[src/rtl/adc_seq_pkg.sv]
// Shared constants for the ADC scan sequencer: register map, CSR bit indices, FSM states.
package adc_seq_pkg;

  localparam logic [5:0] AddrCtrl   = 6'h00;
  localparam logic [5:0] AddrStatus = 6'h01;
  localparam logic [5:0] AddrIrqEn  = 6'h02;
  localparam logic [5:0] AddrMaxSeq = 6'h03;
  localparam logic [5:0] AddrTstamp = 6'h04;

  // Paged regions are selected by MMS_address[5:4]; [3:0] is the slot index.
  localparam logic [1:0] PageChMap  = 2'b01;
  localparam logic [1:0] PageResult = 2'b10;

  localparam int unsigned CtrlEn        = 0;
  localparam int unsigned CtrlCont      = 1;
  localparam int unsigned CtrlTrigSelLo = 2;

  localparam int unsigned StatDone    = 0;
  localparam int unsigned StatOverrun = 1;
  localparam int unsigned StatChErr   = 2;

  typedef enum logic [1:0] {
    StIdle,
    StRun,
    StWaitResp
  } seq_state_e;

endpackage

[src/rtl/adc_scan_sequencer_if.sv]
// Command stream, ADC response stream and CSR slave bundled for the scan sequencer.
interface adc_scan_sequencer_if #(
  parameter int unsigned CH_W   = 5,
  parameter int unsigned DATA_W = 12
);
  logic              chout_ready;
  logic              chout_valid;
  logic [CH_W-1:0]   chout_data;
  logic              chout_startofpacket;
  logic              chout_endofpacket;

  logic              resp_valid;
  logic [DATA_W-1:0] resp_data;
  logic [CH_W-1:0]   resp_channel;
  logic              resp_startofpacket;
  logic              resp_endofpacket;

  logic              MMS_read;
  logic              MMS_write;
  logic [5:0]        MMS_address;
  logic [31:0]       MMS_writedata;
  logic [31:0]       MMS_readdata;

  modport slave (
    input  chout_ready,
    output chout_valid, chout_data, chout_startofpacket, chout_endofpacket,
    input  resp_valid, resp_data, resp_channel, resp_startofpacket, resp_endofpacket,
    input  MMS_read, MMS_write, MMS_address, MMS_writedata,
    output MMS_readdata
  );

  modport master (
    output chout_ready,
    input  chout_valid, chout_data, chout_startofpacket, chout_endofpacket,
    output resp_valid, resp_data, resp_channel, resp_startofpacket, resp_endofpacket,
    output MMS_read, MMS_write, MMS_address, MMS_writedata,
    input  MMS_readdata
  );
endinterface

[src/rtl/adc_seq_result_bank.sv]
// Double-buffered sample storage: responses land in a shadow bank, commit copies it whole.
module adc_seq_result_bank #(
  parameter int unsigned DEPTH  = 8,
  parameter int unsigned DATA_W = 12
) (
  input  logic              clk,
  input  logic              reset_n,
  input  logic              wr_en,
  input  logic [3:0]        wr_idx,
  input  logic [DATA_W-1:0] wr_data,
  input  logic              commit,
  input  logic [3:0]        rd_idx,
  output logic [DATA_W-1:0] rd_data
);

  logic [DATA_W-1:0] shadow_q [DEPTH];
  logic [DATA_W-1:0] result_q [DEPTH];

  always_ff @(posedge clk or negedge reset_n) begin
    if (!reset_n) begin
      for (int i = 0; i < int'(DEPTH); i++) begin
        shadow_q[i] <= '0;
        result_q[i] <= '0;
      end
    end else begin
      for (int i = 0; i < int'(DEPTH); i++) begin
        if (wr_en && wr_idx == 4'(i)) shadow_q[i] <= wr_data;
        // A beat written in the commit cycle goes straight into the result bank.
        if (commit) result_q[i] <= (wr_en && wr_idx == 4'(i)) ? wr_data : shadow_q[i];
      end
    end
  end

  always_comb begin
    rd_data = '0;
    for (int i = 0; i < int'(DEPTH); i++) begin
      if (rd_idx == 4'(i)) rd_data = result_q[i];
    end
  end

endmodule

[src/rtl/adc_scan_sequencer.sv]
// ADC scan sequencer: issues a channel list per trigger and double-buffers the samples.
// Optional feature: define ADC_SEQ_TIMESTAMP_EN for the trigger timestamp register.
module adc_scan_sequencer
  import adc_seq_pkg::*;
#(
  parameter int unsigned SEQ_DEPTH = 8,
  parameter int unsigned CH_W      = 5,
  parameter int unsigned DATA_W    = 12,
  parameter int unsigned TRIG_N    = 2
) (
  input  logic              clk,
  input  logic              reset_n,
  input  logic [TRIG_N-1:0] trig_in,
  output logic              irq_out,
  adc_scan_sequencer_if.slave bus
);

  localparam logic [3:0] MaxSlot = 4'(SEQ_DEPTH - 1);

  logic [3:0]        ctrl_q;
  logic [2:0]        status_q, status_d, status_set, status_clr;
  logic [2:0]        irq_en_q;
  logic [3:0]        maxseq_q;
  logic [CH_W-1:0]   ch_map_q [SEQ_DEPTH];
  logic [TRIG_N-1:0] trig_prev_q;
  logic              irq_q;
  seq_state_e        state_q;
  logic [3:0]        slot_q;
  logic [4:0]        resp_ctr_q;

  logic [1:0]        trig_sel;
  logic              trig_edge;
  logic              en_next;
  logic [4:0]        resp_idx;
  logic              resp_store;
  logic              commit;
  logic [CH_W-1:0]   cmd_ch, exp_ch;
  logic [DATA_W-1:0] bank_rd_data;
  logic [31:0]       ts_rdata;
  logic [3:0]        wr_maxseq;

  logic unused_bits;
  assign unused_bits = ^{bus.MMS_read, bus.MMS_writedata[31:4]};

  assign trig_sel = ctrl_q[CtrlTrigSelLo +: 2];
  // Clearing EN takes effect on the write's own clock edge.
  assign en_next  = (bus.MMS_write && bus.MMS_address == AddrCtrl) ? bus.MMS_writedata[CtrlEn]
                                                                    : ctrl_q[CtrlEn];

  always_comb begin
    trig_edge = 1'b0;
    for (int i = 0; i < int'(TRIG_N); i++) begin
      if (trig_sel == 2'(i)) trig_edge = trig_in[i] & ~trig_prev_q[i];
    end
  end

  assign resp_idx   = bus.resp_startofpacket ? 5'd0 : resp_ctr_q;
  assign resp_store = bus.resp_valid && (state_q != StIdle) && (resp_idx <= {1'b0, maxseq_q});
  assign commit     = (state_q == StWaitResp) && bus.resp_valid && bus.resp_endofpacket;

  always_comb begin
    cmd_ch = '0;
    exp_ch = '0;
    for (int i = 0; i < int'(SEQ_DEPTH); i++) begin
      if (slot_q == 4'(i))   cmd_ch = ch_map_q[i];
      if (resp_idx == 5'(i)) exp_ch = ch_map_q[i];
    end
  end

  always_comb begin
    status_set = '0;
    status_set[StatDone]    = commit;
    status_set[StatOverrun] = trig_edge && (state_q != StIdle);
    status_set[StatChErr]   = resp_store && (bus.resp_channel != exp_ch);
    status_clr = (bus.MMS_write && bus.MMS_address == AddrStatus) ? bus.MMS_writedata[2:0]
                                                                   : 3'b000;
    status_d   = (status_q & ~status_clr) | status_set;
  end

  assign wr_maxseq = (bus.MMS_writedata[3:0] > MaxSlot) ? MaxSlot : bus.MMS_writedata[3:0];

  always_ff @(posedge clk or negedge reset_n) begin
    if (!reset_n) begin
      ctrl_q      <= '0;
      status_q    <= '0;
      irq_en_q    <= '0;
      maxseq_q    <= '0;
      trig_prev_q <= '0;
      irq_q       <= 1'b0;
      for (int i = 0; i < int'(SEQ_DEPTH); i++) ch_map_q[i] <= '0;
    end else begin
      trig_prev_q <= trig_in;
      status_q    <= status_d;
      irq_q       <= |(status_q & irq_en_q);
      if (bus.MMS_write) begin
        case (bus.MMS_address)
          AddrCtrl:   ctrl_q   <= bus.MMS_writedata[3:0];
          AddrIrqEn:  irq_en_q <= bus.MMS_writedata[2:0];
          AddrMaxSeq: maxseq_q <= wr_maxseq;
          default: ;
        endcase
        for (int i = 0; i < int'(SEQ_DEPTH); i++) begin
          if (bus.MMS_address == {PageChMap, 4'(i)}) ch_map_q[i] <= bus.MMS_writedata[CH_W-1:0];
        end
      end
    end
  end

  always_ff @(posedge clk or negedge reset_n) begin
    if (!reset_n) begin
      state_q    <= StIdle;
      slot_q     <= '0;
      resp_ctr_q <= '0;
    end else if (!en_next) begin
      state_q    <= StIdle;
      slot_q     <= '0;
      resp_ctr_q <= '0;
    end else begin
      if (resp_store) resp_ctr_q <= resp_idx + 5'd1;
      case (state_q)
        StIdle: begin
          if (trig_edge && ctrl_q[CtrlEn]) begin
            state_q    <= StRun;
            slot_q     <= '0;
            resp_ctr_q <= '0;
          end
        end
        StRun: begin
          if (bus.chout_ready) begin
            if (slot_q >= maxseq_q) begin
              slot_q  <= '0;
              state_q <= StWaitResp;
            end else begin
              slot_q <= slot_q + 4'd1;
            end
          end
        end
        StWaitResp: begin
          if (commit) begin
            resp_ctr_q <= '0;
            state_q    <= ctrl_q[CtrlCont] ? StRun : StIdle;
          end
        end
        default: state_q <= StIdle;
      endcase
    end
  end

  assign bus.chout_valid         = (state_q == StRun);
  assign bus.chout_data          = cmd_ch;
  assign bus.chout_startofpacket = (slot_q == 4'd0);
  assign bus.chout_endofpacket   = (slot_q == maxseq_q);
  assign irq_out                 = irq_q;

  adc_seq_result_bank #(
    .DEPTH  (SEQ_DEPTH),
    .DATA_W (DATA_W)
  ) u_bank (
    .clk     (clk),
    .reset_n (reset_n),
    .wr_en   (resp_store),
    .wr_idx  (resp_idx[3:0]),
    .wr_data (bus.resp_data),
    .commit  (commit),
    .rd_idx  (bus.MMS_address[3:0]),
    .rd_data (bank_rd_data)
  );

`ifdef ADC_SEQ_TIMESTAMP_EN
  logic [31:0] cycle_cnt_q, ts_cap_q, ts_q;
  logic        trig_accept;

  assign trig_accept = (state_q == StIdle) && trig_edge && ctrl_q[CtrlEn] && en_next;

  always_ff @(posedge clk or negedge reset_n) begin
    if (!reset_n) begin
      cycle_cnt_q <= '0;
      ts_cap_q    <= '0;
      ts_q        <= '0;
    end else begin
      cycle_cnt_q <= cycle_cnt_q + 32'd1;
      if (trig_accept) ts_cap_q <= cycle_cnt_q;
      if (commit)      ts_q     <= ts_cap_q;
    end
  end
  assign ts_rdata = ts_q;
`else
  assign ts_rdata = '0;
`endif

  always_comb begin
    bus.MMS_readdata = '0;
    case (bus.MMS_address)
      AddrCtrl:   bus.MMS_readdata = 32'(ctrl_q);
      AddrStatus: bus.MMS_readdata = 32'(status_q);
      AddrIrqEn:  bus.MMS_readdata = 32'(irq_en_q);
      AddrMaxSeq: bus.MMS_readdata = 32'(maxseq_q);
      AddrTstamp: bus.MMS_readdata = ts_rdata;
      default: ;
    endcase
    if (bus.MMS_address[5:4] == PageChMap) begin
      for (int i = 0; i < int'(SEQ_DEPTH); i++) begin
        if (bus.MMS_address[3:0] == 4'(i)) bus.MMS_readdata = 32'(ch_map_q[i]);
      end
    end
    if (bus.MMS_address[5:4] == PageResult) bus.MMS_readdata = 32'(bank_rd_data);
  end

endmodule
[src/flat_wrapper.sv]
// flat-port wrapper written by rule: the top's interface ports become plain ports
module adc_scan_sequencer_flat import adc_seq_pkg::*;
#(
  parameter int unsigned SEQ_DEPTH = 8,
  parameter int unsigned CH_W      = 5,
  parameter int unsigned DATA_W    = 12,
  parameter int unsigned TRIG_N    = 2
)
  (clk, reset_n, trig_in, irq_out, bus_chout_ready, bus_chout_valid, bus_chout_data, bus_chout_startofpacket, bus_chout_endofpacket, bus_resp_valid, bus_resp_data, bus_resp_channel, bus_resp_startofpacket, bus_resp_endofpacket, bus_MMS_read, bus_MMS_write, bus_MMS_address, bus_MMS_writedata, bus_MMS_readdata);
  adc_scan_sequencer_if #(.CH_W(CH_W), .DATA_W(DATA_W)) bus_i ();
  input  logic clk;
  input  logic reset_n;
  input  logic [TRIG_N-1:0] trig_in;
  output logic irq_out;
  input wire logic [$bits(bus_i.chout_ready)-1:0] bus_chout_ready;
  output wire logic [$bits(bus_i.chout_valid)-1:0] bus_chout_valid;
  output wire logic [$bits(bus_i.chout_data)-1:0] bus_chout_data;
  output wire logic [$bits(bus_i.chout_startofpacket)-1:0] bus_chout_startofpacket;
  output wire logic [$bits(bus_i.chout_endofpacket)-1:0] bus_chout_endofpacket;
  input wire logic [$bits(bus_i.resp_valid)-1:0] bus_resp_valid;
  input wire logic [$bits(bus_i.resp_data)-1:0] bus_resp_data;
  input wire logic [$bits(bus_i.resp_channel)-1:0] bus_resp_channel;
  input wire logic [$bits(bus_i.resp_startofpacket)-1:0] bus_resp_startofpacket;
  input wire logic [$bits(bus_i.resp_endofpacket)-1:0] bus_resp_endofpacket;
  input wire logic [$bits(bus_i.MMS_read)-1:0] bus_MMS_read;
  input wire logic [$bits(bus_i.MMS_write)-1:0] bus_MMS_write;
  input wire logic [$bits(bus_i.MMS_address)-1:0] bus_MMS_address;
  input wire logic [$bits(bus_i.MMS_writedata)-1:0] bus_MMS_writedata;
  output wire logic [$bits(bus_i.MMS_readdata)-1:0] bus_MMS_readdata;
  assign bus_i.chout_ready = bus_chout_ready;
  assign bus_chout_valid = bus_i.chout_valid;
  assign bus_chout_data = bus_i.chout_data;
  assign bus_chout_startofpacket = bus_i.chout_startofpacket;
  assign bus_chout_endofpacket = bus_i.chout_endofpacket;
  assign bus_i.resp_valid = bus_resp_valid;
  assign bus_i.resp_data = bus_resp_data;
  assign bus_i.resp_channel = bus_resp_channel;
  assign bus_i.resp_startofpacket = bus_resp_startofpacket;
  assign bus_i.resp_endofpacket = bus_resp_endofpacket;
  assign bus_i.MMS_read = bus_MMS_read;
  assign bus_i.MMS_write = bus_MMS_write;
  assign bus_i.MMS_address = bus_MMS_address;
  assign bus_i.MMS_writedata = bus_MMS_writedata;
  assign bus_MMS_readdata = bus_i.MMS_readdata;
  adc_scan_sequencer #(.SEQ_DEPTH(SEQ_DEPTH), .CH_W(CH_W), .DATA_W(DATA_W), .TRIG_N(TRIG_N)) u_core (.clk(clk), .reset_n(reset_n), .trig_in(trig_in), .irq_out(irq_out), .bus(bus_i));
endmodule
[config.mk]
export PLATFORM = ihp-sg13g2
export DESIGN_NAME = adc_scan_sequencer_flat
export DESIGN_NICKNAME = d
export VERILOG_FILES = /design/src/rtl/adc_seq_pkg.sv /design/src/rtl/adc_scan_sequencer_if.sv /design/src/rtl/adc_seq_result_bank.sv /design/src/rtl/adc_scan_sequencer.sv /design/src/flat_wrapper.sv
export SDC_FILE = /design/constraint.sdc
export NUM_CORES = 1
export LEC_CHECK = 0
export BUFFER_PORTS_ARGS = -buffer_cell sg13g2_buf_2
export CORE_MARGIN = 30
export CORE_UTILIZATION = 53
export DETAILED_ROUTE_END_ITERATION = 7
export PLACE_DENSITY_LB_ADDON = 0.05
export REMOVE_ABC_BUFFERS = 1
export SLEW_MARGIN = 20
export SYNTH_ARGS = -nofsm -noshare
export SYNTH_HDL_FRONTEND = slang
export SYNTH_SLANG_ARGS = --single-unit
[constraint.sdc]
create_clock -name clk -period 1.5 [get_ports clk]
set_input_delay 0.3 -clock clk [delete_from_list [all_inputs] [get_ports clk]]
set_output_delay 0.3 -clock clk [all_outputs]
set_load 0.1 [all_outputs]
* Yosys cells after proc, flatten, opt, wreduce, memory -nomap -nowiden *
Cells that the tools add are included.

storage, ports and cells
  bits of input ports = 65
  word-level logic and storage cells = 202
  bits in registers = 260
  output and inout bits = 41

operators by class
  reductions and logical operators = 39
  add/sub/neg operators = 2
  mux-type cells = 66
  bitwise operators = 8
  $lt $le $gt $ge = 3
  equal/unequal tests = 51

operators with widths
  cell                                                 count
  two-way mux 12 bit                                   16
  two-way mux 5 bit                                    29
  two-way mux 32 bit                                   2
  equality test 4 x 3 -> 1 bit, second input constant  12
  equality test 6 x 5 -> 1 bit, second input constant  8
  equality test 4 x 2 -> 1 bit, second input constant  6
  AND reduction 2 bit                                  11
  equality test 5 x 3 -> 1 bit, second input constant  4
  two-way mux 4 bit                                    5
  logical AND 1 bit                                    17
  case mux 4 bit (4 select lines)                      1
  != test 3 bit, second input constant                 5
  equality test 4 x 1 -> 1 bit, second input constant  3
  equality test 6 x 2 -> 1 bit, second input constant  2
  zero test 4 bit                                      3
  equality test 5 x 2 -> 1 bit, second input constant  2
  two-way mux 2 bit                                    5
  case mux 5 bit (2 select lines)                      1
  case mux 4 bit (2 select lines)                      1
  AND 3 bit                                            2
  equality test 2 x 1 -> 1 bit, second input constant  3
  equality test 6 x 1 -> 1 bit, second input constant  1
  zero test 6 bit                                      1
  case mux 2 bit (3 select lines)                      1
  21 further kinds                                     28

* Longest topological paths before layout *
Gate-level depths: netlist (run 1).

  depth after elaboration = 13
  depth in mapped cells = 11

* Modules after synthesis *
A second synthesis (run 1) with hierarchy kept.

second synthesis, totals
  cells, all modules = 1,022
  area total of the unflattened synthesis = 23,380.8 um^2

by module, submodules not included
  module               cells an instance  times used  area each (um^2)  seq. area each (um^2)
  adc_seq_result_bank  535                1           15,247.9          9,405.8
  adc_scan_sequencer   487                1           8,132.9           3,282.2

* Worst setup path after synthesis (run 1) *
No wires, ideal clock.

  path type = input to output
  start = input port bus_MMS_address[0]
  end = output port bus_MMS_readdata[4]
  data arrival time = 1.880 ns
  stages = 9
  slack = -0.680 ns
  required time = 1.200 ns
  cells stage by stage = buf_2 -> nand2b_1 -> buf_1 -> nor3_1 -> buf_2 -> buf_2 -> a22oi_1 -> and4_1 -> o21ai_1

between the ends
  word-level cells in the longest chain between the ends = 11

ends and longest elaborated chain
  item                             line                                                  source
  from (decl)                      flat_wrapper.sv:27                                    input wire logic [$bits(bus_i.MMS_address)-1:0] bus_MMS_address;
  zero test 4 bit                  adc_seq_result_bank.sv:37, adc_scan_sequencer.sv:203
  two-way mux 5 bit (8 in series)  adc_scan_sequencer.sv:203                             if (bus.MMS_address[3:0] == 4'(i)) bus.MMS_readdata = 32'(ch_map_q[i]);
  two-way mux 32 bit               adc_scan_sequencer.sv:201                             if (bus.MMS_address[5:4] == PageChMap) begin
  two-way mux 32 bit (*)           adc_scan_sequencer.sv:206                             if (bus.MMS_address[5:4] == PageResult) bus.MMS_readdata = 32'(bank_rd_data);
  to (decl)                        flat_wrapper.sv:29                                    output wire logic [$bits(bus_i.MMS_readdata)-1:0] bus_MMS_readdata;

Mark *: on every way between the ends. The rest lies on a longest branch, timed or not.

* Worst setup path after layout (run 1) *
  start = input port bus_MMS_address[1]
  end = output port bus_MMS_readdata[0]

between the ends
  word-level cells in the longest chain between the ends = 12

ends and longest elaborated chain
  item                                                  line                       source
  equality test 6 x 1 -> 1 bit (tied with other cells)  adc_scan_sequencer.sv:193  case (bus.MMS_address)
  case mux 4 bit (4 select lines)                       adc_scan_sequencer.sv:193
  two-way mux 5 bit (8 in series)                       adc_scan_sequencer.sv:203
  two-way mux 32 bit                                    adc_scan_sequencer.sv:201
  two-way mux 32 bit (*)                                adc_scan_sequencer.sv:206

Marks and branches as above.

==> results of run 1 <==
area by class of cell:
cell class | count | share of cell area, %
multi-input cells | 615 | 30.38
inverters | 18 | 0.4793
repair buffers | 357 | 16.60
tie cells | 20 | 0.5113
flip-flops and latches | 259 | 44.74
clock buffers | 50 | 7.299
worst max path at each step:
stage                                end  slack [ps]
3_3_place_gp         bus_MMS_readdata[2]        -320
3_5_place_dp         bus_MMS_readdata[4]        -330
6_report             bus_MMS_readdata[0]        -250
4_1_cts              bus_MMS_readdata[4]        -210
2_1_floorplan  u_core.u_bank.result_q[0]       -2420
5_1_grt              bus_MMS_readdata[0]        -270
logic make-up (layout without fill, tap and decap cells):
family,count (synthesis),after routing
flops,259,259
simple gates,204,204
other cells,1,20
xor+xnor,7,7
mux,259,259
buf+inv,123,425
compound gates,145,145
state kept, by name (all words and copies together), names as in the netlist:
name	flops
u_core.u_bank.result_q	96
u_core.u_bank.shadow_q	96
u_core.ch_map_q	40
u_core.resp_ctr_q	5
u_core.ctrl_q	4
u_core.slot_q	4
u_core.irq_en_q	3
u_core.maxseq_q	3
u_core.status_q	3
u_core.state_q	2
u_core.trig_prev_q	2
u_core.irq_out	1
power by group:
| group | internal (uW) | switching, uW | total, uW |
|---|---|---|---|
| logic | 448 | 659 | 1110 |
| registers | 9640 | 154 | 9790 |
| clock network | 4390 | 2110 | 6510 |
| total | 14500 | 2930 | 17400 |
per-layer routing:
layer	vias up	part of all wire (%)
Metal2	4260	52
Metal1	4421	-
Metal5	-	0.077
Metal4	4	3.1
Metal3	217	45
per-stage QoR:
step	setup TNS (ps)	std cells	hold slack, ps	utilization (%)	cell area, um^2
floorplan	-255040	912	274.2	-	21350
global placement	-6603	1217	309.6	59.67	24900
detailed placement	-9417	1217	308.0	59.67	24900
CTS	-3410	1306	62.71	66.72	27850
global route	-13380	1319	47.22	68.02	28390
finish	-3370	1319	87.43	68.02	28390
worst reg2reg max path: stages (launching register included):
cell and delay, ps:
dfrbpq_1 170, nand2b_2 90, a21oi_2 50, o21ai_1 150, buf_1 110, nand3_1 90, buf_4 120, buf_8 80
nor2b_2 130, buf_8 150, mux2_1 190, mux2_1 120
cell usage after synthesis (17+ instances only):
| library cell | count |
|---|---|
| nand2_1 | 32 |
| buf_8 | 17 |
| nor2b_1 | 25 |
| o21ai_1 | 29 |
| buf_1 | 67 |
| nor2_1 | 39 |
| buf_2 | 17 |
| a22oi_1 | 80 |
| a21oi_1 | 21 |
| nand4_1 | 22 |
| mux2_1 | 243 |
| dfrbpq_1 | 259 |
what timing repair did:
item,in CTS,in global routing
setup buffers,42,17
pin swaps,45,40
endpoints found under the setup margin,131,163
resized for setup,85,59
==> results.py, run 1 <==
metrics = {
    "outcome": {
        "status": "complete, but fails checks",
        "failed_checks": "setup timing",
    },
    "timing": {
        "worst_slack_ps": -247.4,
        "setup_viol": 76,
        "fmax_mhz": 572.3,
        "slew_violations": 0,
        "clock_skew_ps": 13.69,
        "drv_fanout": 0,
        "rsz0062_at_grt": "yes",
        "hold_violations": 0,
        "worst_pin_slew_ps": 283.3,
        "maxSlewHeadroom_pct": 88.70,
        "period_share_pct": 116.5,
        "min_period_ps": 1747,
    },
    "run": {
        "maxCapViolations": 0,
    },
    "clock_network": {
        "hold_buffers": 0,
        "clk_latency_ps": 310,
        "cts_inserted_buffers": 42,
        "cts_max_level": 3,
        "root_buffer": "buf_8",
        "cts.sinks": 259,
        "clock_path_buffers": 3,
        "path_clk_slew_ps": 30,
        "cts_tree": "done",
    },
    "worst_setup_path": {
        "path_max_fanout": 7,
        "path_delay_family": "compound AO/OA/AOI/OAI gates",
        "slowest_delay_ps": 240,
        "path_cells": "buf_16 -> nand2b_1 -> buf_2 -> nor2_2 -> buf_2 -> a22oi_1 -> nand4_1 -> o21ai_1 -> o21ai_1 -> buf_16",
        "r2r-start": "u_core.maxseq_q[0]",
        "startpoint": "bus_MMS_address[1]",
        "r2r_cells": 11,
        "worst-path-buf-inv": 4,
        "path_depth": 10,
        "ff2ff_setup_slack_ps": -80,
        "start_kind": "input pin",
        "critPathCaptureType": "output pin",
        "crit_type": "in -> out",
        "worstPathRequired_ps": 1200,
        "cp.arrival_ps": 1450,
        "cpMaxStageDelayCell": "nand4_1",
        "reg2reg_to": "u_core.u_bank.result_q[59]",
    },
    "layout": {
        "diodes": 0,
        "final_common_cell": "dfrbpq_1",
        "fill_cells": 1833,
        "syn2layout_area_growth_pct": 27.23,
        "final_layout_size_suffix_gt1_share_pct": 23.88,
        "final_nets": 1378,
        "layout_common_cells": "dfrbpq_1, mux2_1, buf_1, buf_2, a22oi_1",
        "regArea_um2": 12700,
        "multi_input_area_um2": 8624,
    },
    "placement": {
        "place_congestion": 0.5288,
        "portBuffers": 57,
        "dp_hpwl_um": 35330,
        "post-place-ws_ps": -325.1,
    },
    "grt": {
        "grt_most_used_layer": "Metal2",
        "grt_max_degree": 9,
        "grt_pass1_wl_um": 71010,
        "grt_use_metal4_pct": 0.1486,
        "track_usage_pct": 8.882,
        "use_metal2_pct": 21.80,
        "grt_pass1_vias": 9456,
        "grt_overflow": 0,
        "antenna_found_initial": 0,
        "grtUsagemetal3_pct": 14.34,
    },
    "logic_synthesis": {
        "yosys_warnings": 1,
        "synth_area_um2": 22310,
        "synthDistinctLibCells": 39,
        "ys_seq_area_share_pct": 56.87,
        "synth_comb_area_leader": "multiplexers",
        "synthMuxAreaShare_pct": 21.52,
        "synthFlopType": "dfrbpq_1",
        "synth_seq_cells": 259,
        "synth-simple-area-share_pct": 8.734,
        "synth-compound-area-share_pct": 6.867,
        "synth_area_leaders": "dfrbpq_1, mux2_1, a22oi_1, buf_1, buf_8",
        "synth-xor-area-share_pct": 0.4554,
        "yosysTopAreaCell": "dfrbpq_1",
        "syn_inst": 998,
        "syn_avg_cell_area_um2": 22.36,
        "synth_top_area_share_pct": 56.87,
    },
    "hold_path": {
        "min_to": "u_core.trig_prev_q[0]",
        "whs_path_depth": 1,
        "hold_path.class": "in -> reg",
        "worstHoldStart": "trig_in[0]",
    },
    "detailed_routing": {
        "drt_iter0_markers": 552,
        "dr_total_vias": 8902,
        "wire_per_inst_um": 36.31,
        "wl_metal2_um": 24910,
        "metal4WireLength_um": 1497,
        "ant_nets": 0,
        "viasPerCell": 6.749,
        "dr_wl_metal3_um": 21440,
        "drc": 0,
        "drtPass1Iterations": 4,
        "drt_wl_total_um": 47890,
    },
    "power": {
        "power_uw": 17410,
        "leakage_uw": 1.097,
        "vdd_drop_max_v": 0.01404,
        "powerDensity_nw_per_um2": 613.1,
    },
    "floorplan": {
        "die_h_um": 265.2,
        "dieArea_um2": 70320,
        "core_area_um2": 41740,
        "rows": 54,
        "start_util_pct": 53.46,
        "n_tap_cell": 0,
        "die_w_um": 265.2,
        "ios": 106,
    },
}
(Power assumes the default switching activity.)
==> run 2, diff against run 1 <==
--- a/config.mk
+++ b/config.mk
@@ -6,6 +6,7 @@
 export NUM_CORES = 1
 export LEC_CHECK = 0
 export BUFFER_PORTS_ARGS = -buffer_cell sg13g2_buf_2
+export CORE_ASPECT_RATIO = 0.7
 export CORE_MARGIN = 30
 export CORE_UTILIZATION = 53
 export DETAILED_ROUTE_END_ITERATION = 7
==> run 2 against run 1 <==
Against the previous run:
- sequential power hardly changed
- highest routed layer unchanged
- critical path depth is 1 higher
- power is 0.65% higher
- die area is 0.56% higher
- worst hold slack better by 3.9 ps
- utilization is 1.2 points higher
- largest cell class unchanged
- clock-buffer cell count stayed put
- register-to-register slack worse by 30 ps
- design area is 1.5% higher
- via count is 0.36% lower
- sequential share of layout area is 0.64 points lower
- the run still ends with setup timing unresolved
- largest power group unchanged
==> results.py, run 2 (same netlist as run 1, synthesis figures left out) <==
metrics = {
    "worst_setup_path": {
        "cp.arrival_ps": 1480,
        "worst-path-buf-inv": 5,
        "path_delay_family": "compound AO/OA/AOI/OAI gates",
        "path_cells": "buf_16 -> buf_8 -> nand2_2 -> nor3_2 -> buf_2 -> buf_1 -> a22oi_1 -> nand2_1 -> o21ai_1 -> o21ai_1 -> buf_16",
        "r2r-start": "u_core.maxseq_q[0]",
        "worstPathRequired_ps": 1200,
        "slowest_delay_ps": 230,
        "critPathCaptureType": "output pin",
        "startpoint": "bus_MMS_address[1]",
        "start_kind": "input pin",
        "crit_type": "in -> out",
        "cpMaxStageDelayCell": "o21ai_1",
        "path_max_fanout": 6,
    },
    "clock_network": {
        "clock_path_buffers": 3,
        "cts_inserted_buffers": 42,
        "root_buffer": "buf_8",
        "cts_max_level": 3,
        "path_clk_slew_ps": 30,
        "cts.sinks": 259,
        "hold_buffers": 0,
        "clk_latency_ps": 310,
        "cts_tree": "done",
    },
    "timing": {
        "hold_violations": 0,
        "maxSlewHeadroom_pct": 88.26,
        "clock_skew_ps": 13.27,
        "slew_violations": 0,
        "min_period_ps": 1780,
        "setup_viol": 110,
        "rsz0062_at_grt": "yes",
        "worst_pin_slew_ps": 294.3,
        "fmax_mhz": 561.9,
        "drv_fanout": 0,
        "worst_slack_ps": -279.7,
        "period_share_pct": 118.6,
    },
    "power": {
        "p_sw_share_pct": 17.05,
        "comb_power_share_pct": 6.8,
        "powerDensity_nw_per_um2": 607.8,
        "vdd_drop_max_v": 0.01023,
        "clkPwrFrac_pct": 37.3,
        "leakage_uw": 1.078,
        "internal_power_uw": 14530,
        "p_seq_share_pct": 56.0,
        "power.switching_uw": 2986,
    },
    "detailed_routing": {
        "drtPass1Iterations": 5,
        "ant_nets": 0,
        "dr_wl_metal3_um": 26210,
        "dr_total_vias": 8870,
        "viasPerCell": 6.720,
        "wire_per_inst_um": 37.56,
        "wl_metal2_um": 21780,
        "metal4WireLength_um": 1390,
        "drt_wl_total_um": 49580,
        "top_layer": "Metal5",
        "drc": 0,
        "drt_iter0_markers": 504,
    },
    "outcome": {
        "status": "complete, but fails checks",
        "failed_checks": "setup timing",
    },
    "layout": {
        "final_cells": 1320,
        "largestRegisters": "u_core.u_bank.result_q x96, u_core.u_bank.shadow_q x96, u_core.ch_map_q x40",
        "syn2layout_area_growth_pct": 29.17,
        "final_util_pct": 69.22,
        "diodes": 0,
        "layout_common_cells": "dfrbpq_1, mux2_1, buf_1, buf_2, a22oi_1",
        "final_layout_size_suffix_gt1_share_pct": 25.38,
        "final_common_cell": "dfrbpq_1",
        "final_nets": 1379,
    },
    "floorplan": {
        "rows": 45,
        "dieArea_um2": 70720,
        "core_area_um2": 41640,
        "die_w_um": 305.2,
        "n_tap_cell": 0,
        "die_h_um": 231.7,
        "ios": 106,
        "start_util_pct": 53.59,
    },
    "hold_path": {
        "worstHoldStart": "trig_in[0]",
        "hold_path.class": "in -> reg",
    },
    "grt": {
        "grt_pass1_wl_um": 72800,
        "grt_overflow": 0,
        "antenna_found_initial": 0,
        "grt_pass1_vias": 9854,
        "track_usage_pct": 8.923,
        "grt_max_degree": 9,
    },
    "placement": {
        "place_congestion": 0.5334,
        "dp.cells": 1217,
        "dp_hpwl_um": 36320,
        "portBuffers": 57,
    },
    "run": {
        "maxCapViolations": 0,
    },
}
==> run 2: repair_timing <==
action | 4_1_cts | 5_1_grt
endpoints found under the setup margin | 49 | 177
resized for setup | 129 | 73
setup buffers | 36 | 27
pin swaps | 50 | 45
==> run 2: final timing paths <==
kind	slack, ps	cells after the start	end
min	90	1	u_core.trig_prev_q[0]
max	-280	11	bus_MMS_readdata[0]
min reg2reg	320	1	u_core.u_bank.result_q[16]
max reg2reg	-110	10	u_core.u_bank.result_q[4]
max in group asynchronous	660	3	u_core.ch_map_q[19]
min in group asynchronous	420	2	u_core.u_bank.shadow_q[42]
==> run 2: final cells by class <==
cell class,count,area (um^2)
inverters,18,132.5
multi-input cells,615,8644
flip-flops and latches,259,12710
fillers,1754,12820
repair buffers,358,5118
clock buffers,50,2072
tie cells,20,145.2
==> run 2: routing by layer <==
layer	vias to the layer above	global-route usage (%)
Metal3	266	17.58
Metal4	27	0.1081
Metal2	4159	17.83
Metal1	4418	-
Metal5	-	0.08186
==> run 2: power groups by stage <==
stage / sequential [uW] / combinational [uW] / clock [uW]
final: 9810 / 1180 / 6530
after CTS: 9790 / 1130 / 6540
after detailed placement: 9870 / 1040 / 0
after global placement: 9870 / 1030 / 0
after global routing: 9820 / 1250 / 6780
after floorplan: 9840 / 493 / 0
==> run 2: stage by stage <==
stage	power, uW	cell area [um^2]	hold slack (ps)	setup WS [ps]	setup TNS, ps
3_3_place_gp	10900	24890	293.8	-362.3	-7893
4_1_cts	17460	28130	60.77	-264.9	-1861
6_report	17520	28820	91.33	-279.7	-7106
2_1_floorplan	10340	21350	274.2	-2424	-255040
3_5_place_dp	10900	24890	295.1	-381.7	-8619
5_1_grt	17850	28820	42.68	-378.1	-15230
==> run 3, diff against run 2 <==
--- a/config.mk
+++ b/config.mk
@@ -10,8 +10,9 @@
 export CORE_MARGIN = 30
 export CORE_UTILIZATION = 53
 export DETAILED_ROUTE_END_ITERATION = 7
-export PLACE_DENSITY_LB_ADDON = 0.05
+export PLACE_DENSITY = 0.78
 export REMOVE_ABC_BUFFERS = 1
+export SKIP_CTS_REPAIR_TIMING = 1
 export SLEW_MARGIN = 20
 export SYNTH_ARGS = -nofsm -noshare
 export SYNTH_HDL_FRONTEND = slang
==> run 3 against run 2 <==
Against the previous run:
- the run still ends with setup timing unresolved
- first-iteration DRC count rose by 8.7%
- routed wire length up 1.2%
- highest routed layer unchanged
- worst setup slack lost 35 ps
- clock power hardly changed
- critical endpoint unchanged
- power is 0.29% lower
==> results.py, run 3 (same netlist as run 1, synthesis figures left out) <==
metrics = {
    "outcome": {
        "status": "complete, but fails checks",
        "failed_checks": "setup timing",
    },
    "timing": {
        "slew_violations": 0,
        "holdWs_ps": 97.67,
        "period_share_pct": 121.0,
        "setup_viol": 134,
        "drv_fanout": 0,
        "worst_pin_slew_ps": 257.5,
        "worst_slack_ps": -314.3,
        "rsz0062_at_grt": "yes",
        "clock_skew_ps": 12.30,
        "maxSlewHeadroom_pct": 89.73,
        "hold_violations": 0,
        "fmax_mhz": 551.2,
        "min_period_ps": 1814,
    },
    "grt": {
        "grt_pass1_wl_um": 72100,
        "grt_overflow": 0,
        "grt_max_degree": 9,
        "track_usage_pct": 8.751,
        "antenna_found_initial": 0,
        "grt_pass1_vias": 9611,
    },
    "power": {
        "internal_power_uw": 14470,
        "comb_power_share_pct": 6.3,
        "p_seq_share_pct": 56.2,
        "p_sw_share_pct": 17.13,
        "powerDensity_nw_per_um2": 619.9,
        "leakage_uw": 1.127,
        "power_uw": 17470,
        "power.switching_uw": 2992,
        "vdd_drop_max_v": 0.01141,
        "clkPwrFrac_pct": 37.5,
    },
    "detailed_routing": {
        "dr_total_vias": 9182,
        "wl_metal2_um": 23300,
        "dr_wl_metal3_um": 24290,
        "drtPass1Iterations": 4,
        "drt_iter0_markers": 548,
        "metal4WireLength_um": 1938,
        "drc": 0,
        "drt_wl_total_um": 50170,
        "ant_nets": 0,
        "wire_per_inst_um": 38.53,
        "top_layer": "Metal5",
        "viasPerCell": 7.052,
    },
    "hold_path": {
        "worstHoldStart": "trig_in[1]",
        "whs_path_depth": 1,
        "hold_path.class": "in -> reg",
        "min_to": "u_core.trig_prev_q[1]",
    },
    "placement": {
        "placed_cell_area_um2": 24930,
        "portBuffers": 57,
        "place_congestion": 0.5345,
        "dp_hpwl_um": 36280,
    },
    "layout": {
        "layout_common_cells": "dfrbpq_1, mux2_1, buf_1, buf_2, a22oi_1",
        "final_layout_size_suffix_gt1_share_pct": 23.43,
        "fill_cells": 1681,
        "final_util_pct": 67.66,
        "diodes": 0,
        "final_common_cell": "dfrbpq_1",
        "largestRegisters": "u_core.u_bank.result_q x96, u_core.u_bank.shadow_q x96, u_core.ch_map_q x40",
        "final_area_um2": 28180,
        "final_nets": 1361,
        "syn2layout_area_growth_pct": 26.27,
    },
    "clock_network": {
        "root_buffer": "buf_8",
        "path_clk_slew_ps": 20,
        "cts_inserted_buffers": 42,
        "cts_tree": "done",
        "clock_path_buffers": 3,
        "cts.sinks": 259,
        "cts_max_level": 3,
        "clk_latency_ps": 310,
    },
    "floorplan": {
        "n_tap_cell": 0,
        "core_area_um2": 41640,
        "start_util_pct": 53.59,
        "ios": 106,
        "dieArea_um2": 70720,
        "die_h_um": 231.7,
        "die_w_um": 305.2,
        "rows": 45,
    },
    "worst_setup_path": {
        "start_kind": "input pin",
        "crit_type": "in -> out",
        "cp.arrival_ps": 1510,
        "ff2ff_setup_slack_ps": -150,
        "critPathCaptureType": "output pin",
        "reg2reg_to": "u_core.u_bank.result_q[12]",
        "worstPathRequired_ps": 1200,
        "path_max_fanout": 8,
        "r2r_cells": 10,
        "r2r-start": "u_core.maxseq_q[0]",
    },
    "run": {
        "maxCapViolations": 0,
    },
}
-- run 3: cell count changes in the layout (fill, tap and decap cells not counted), moves of 4 or more --
cell      previous run  this run
dfrbpq_1           247       255
nor2_1              27        31
buf_1              168       162
nor2_2              12         8
dfrbpq_2            12         4
buf_16              77        65
-- run 3: layout make-up --
cell class	count	area, um^2	share of cell area (%)
clock buffer	50	2072	7.354
inverter	18	137.9	0.4894
multi-input combinational	615	8593	30.50
sequential	259	12700	45.06
tie	20	145.2	0.5152
timing repair buffer	340	4532	16.09
-- run 3: power groups by stage --
stage	logic (uW)	registers [uW]	clock network, uW
floorplan	493	9840	0
global placement	998	9880	0
detailed placement	1020	9880	0
CTS	1030	9810	6520
global route	1170	9830	6780
finish	1100	9820	6550
-- run 3: per-layer routing --
layer | global-route usage, % | vias to the layer above
Metal5 | 0.3659 | -
Metal4 | 0.08408 | 43
Metal3 | 16.08 | 407
Metal2 | 18.62 | 4340
Metal1 | - | 4392
-- run 3: critical path, stage by stage --
cell	delay, ps
buf_4	100
buf_2	100
inv_1	60
buf_1	80
nand2_1	30
o21ai_1	60
nand2_1	80
nand4_1	190
o21ai_1	180
o21ai_1	120
buf_2	110
buf_16	90
-- run 3: how the worst max path moves through the flow --
stage                                    start                   endpoint  slack (ps)  depth (start not counted)
after floorplan           bus_resp_endofpacket  u_core.u_bank.result_q[0]       -2420                          3
final                       bus_MMS_address[2]        bus_MMS_readdata[0]        -310                         12
after global routing        bus_MMS_address[2]        bus_MMS_readdata[0]        -410                         12
after CTS                   bus_MMS_address[0]        bus_MMS_readdata[0]        -490                         11
after detailed placement    bus_MMS_address[0]        bus_MMS_readdata[0]        -480                         11
after global placement      bus_MMS_address[1]        bus_MMS_readdata[2]        -440                         10
-- run 3: stage by stage --
stage | setup WS, ps | std cells | setup TNS, ps
2_1_floorplan | -2424 | 912 | -255040
3_3_place_gp | -441.7 | 1215 | -8624
3_5_place_dp | -479.3 | 1216 | -13430
4_1_cts | -485.2 | 1266 | -14370
5_1_grt | -407.3 | 1302 | -22680
6_report | -314.3 | 1302 | -11510
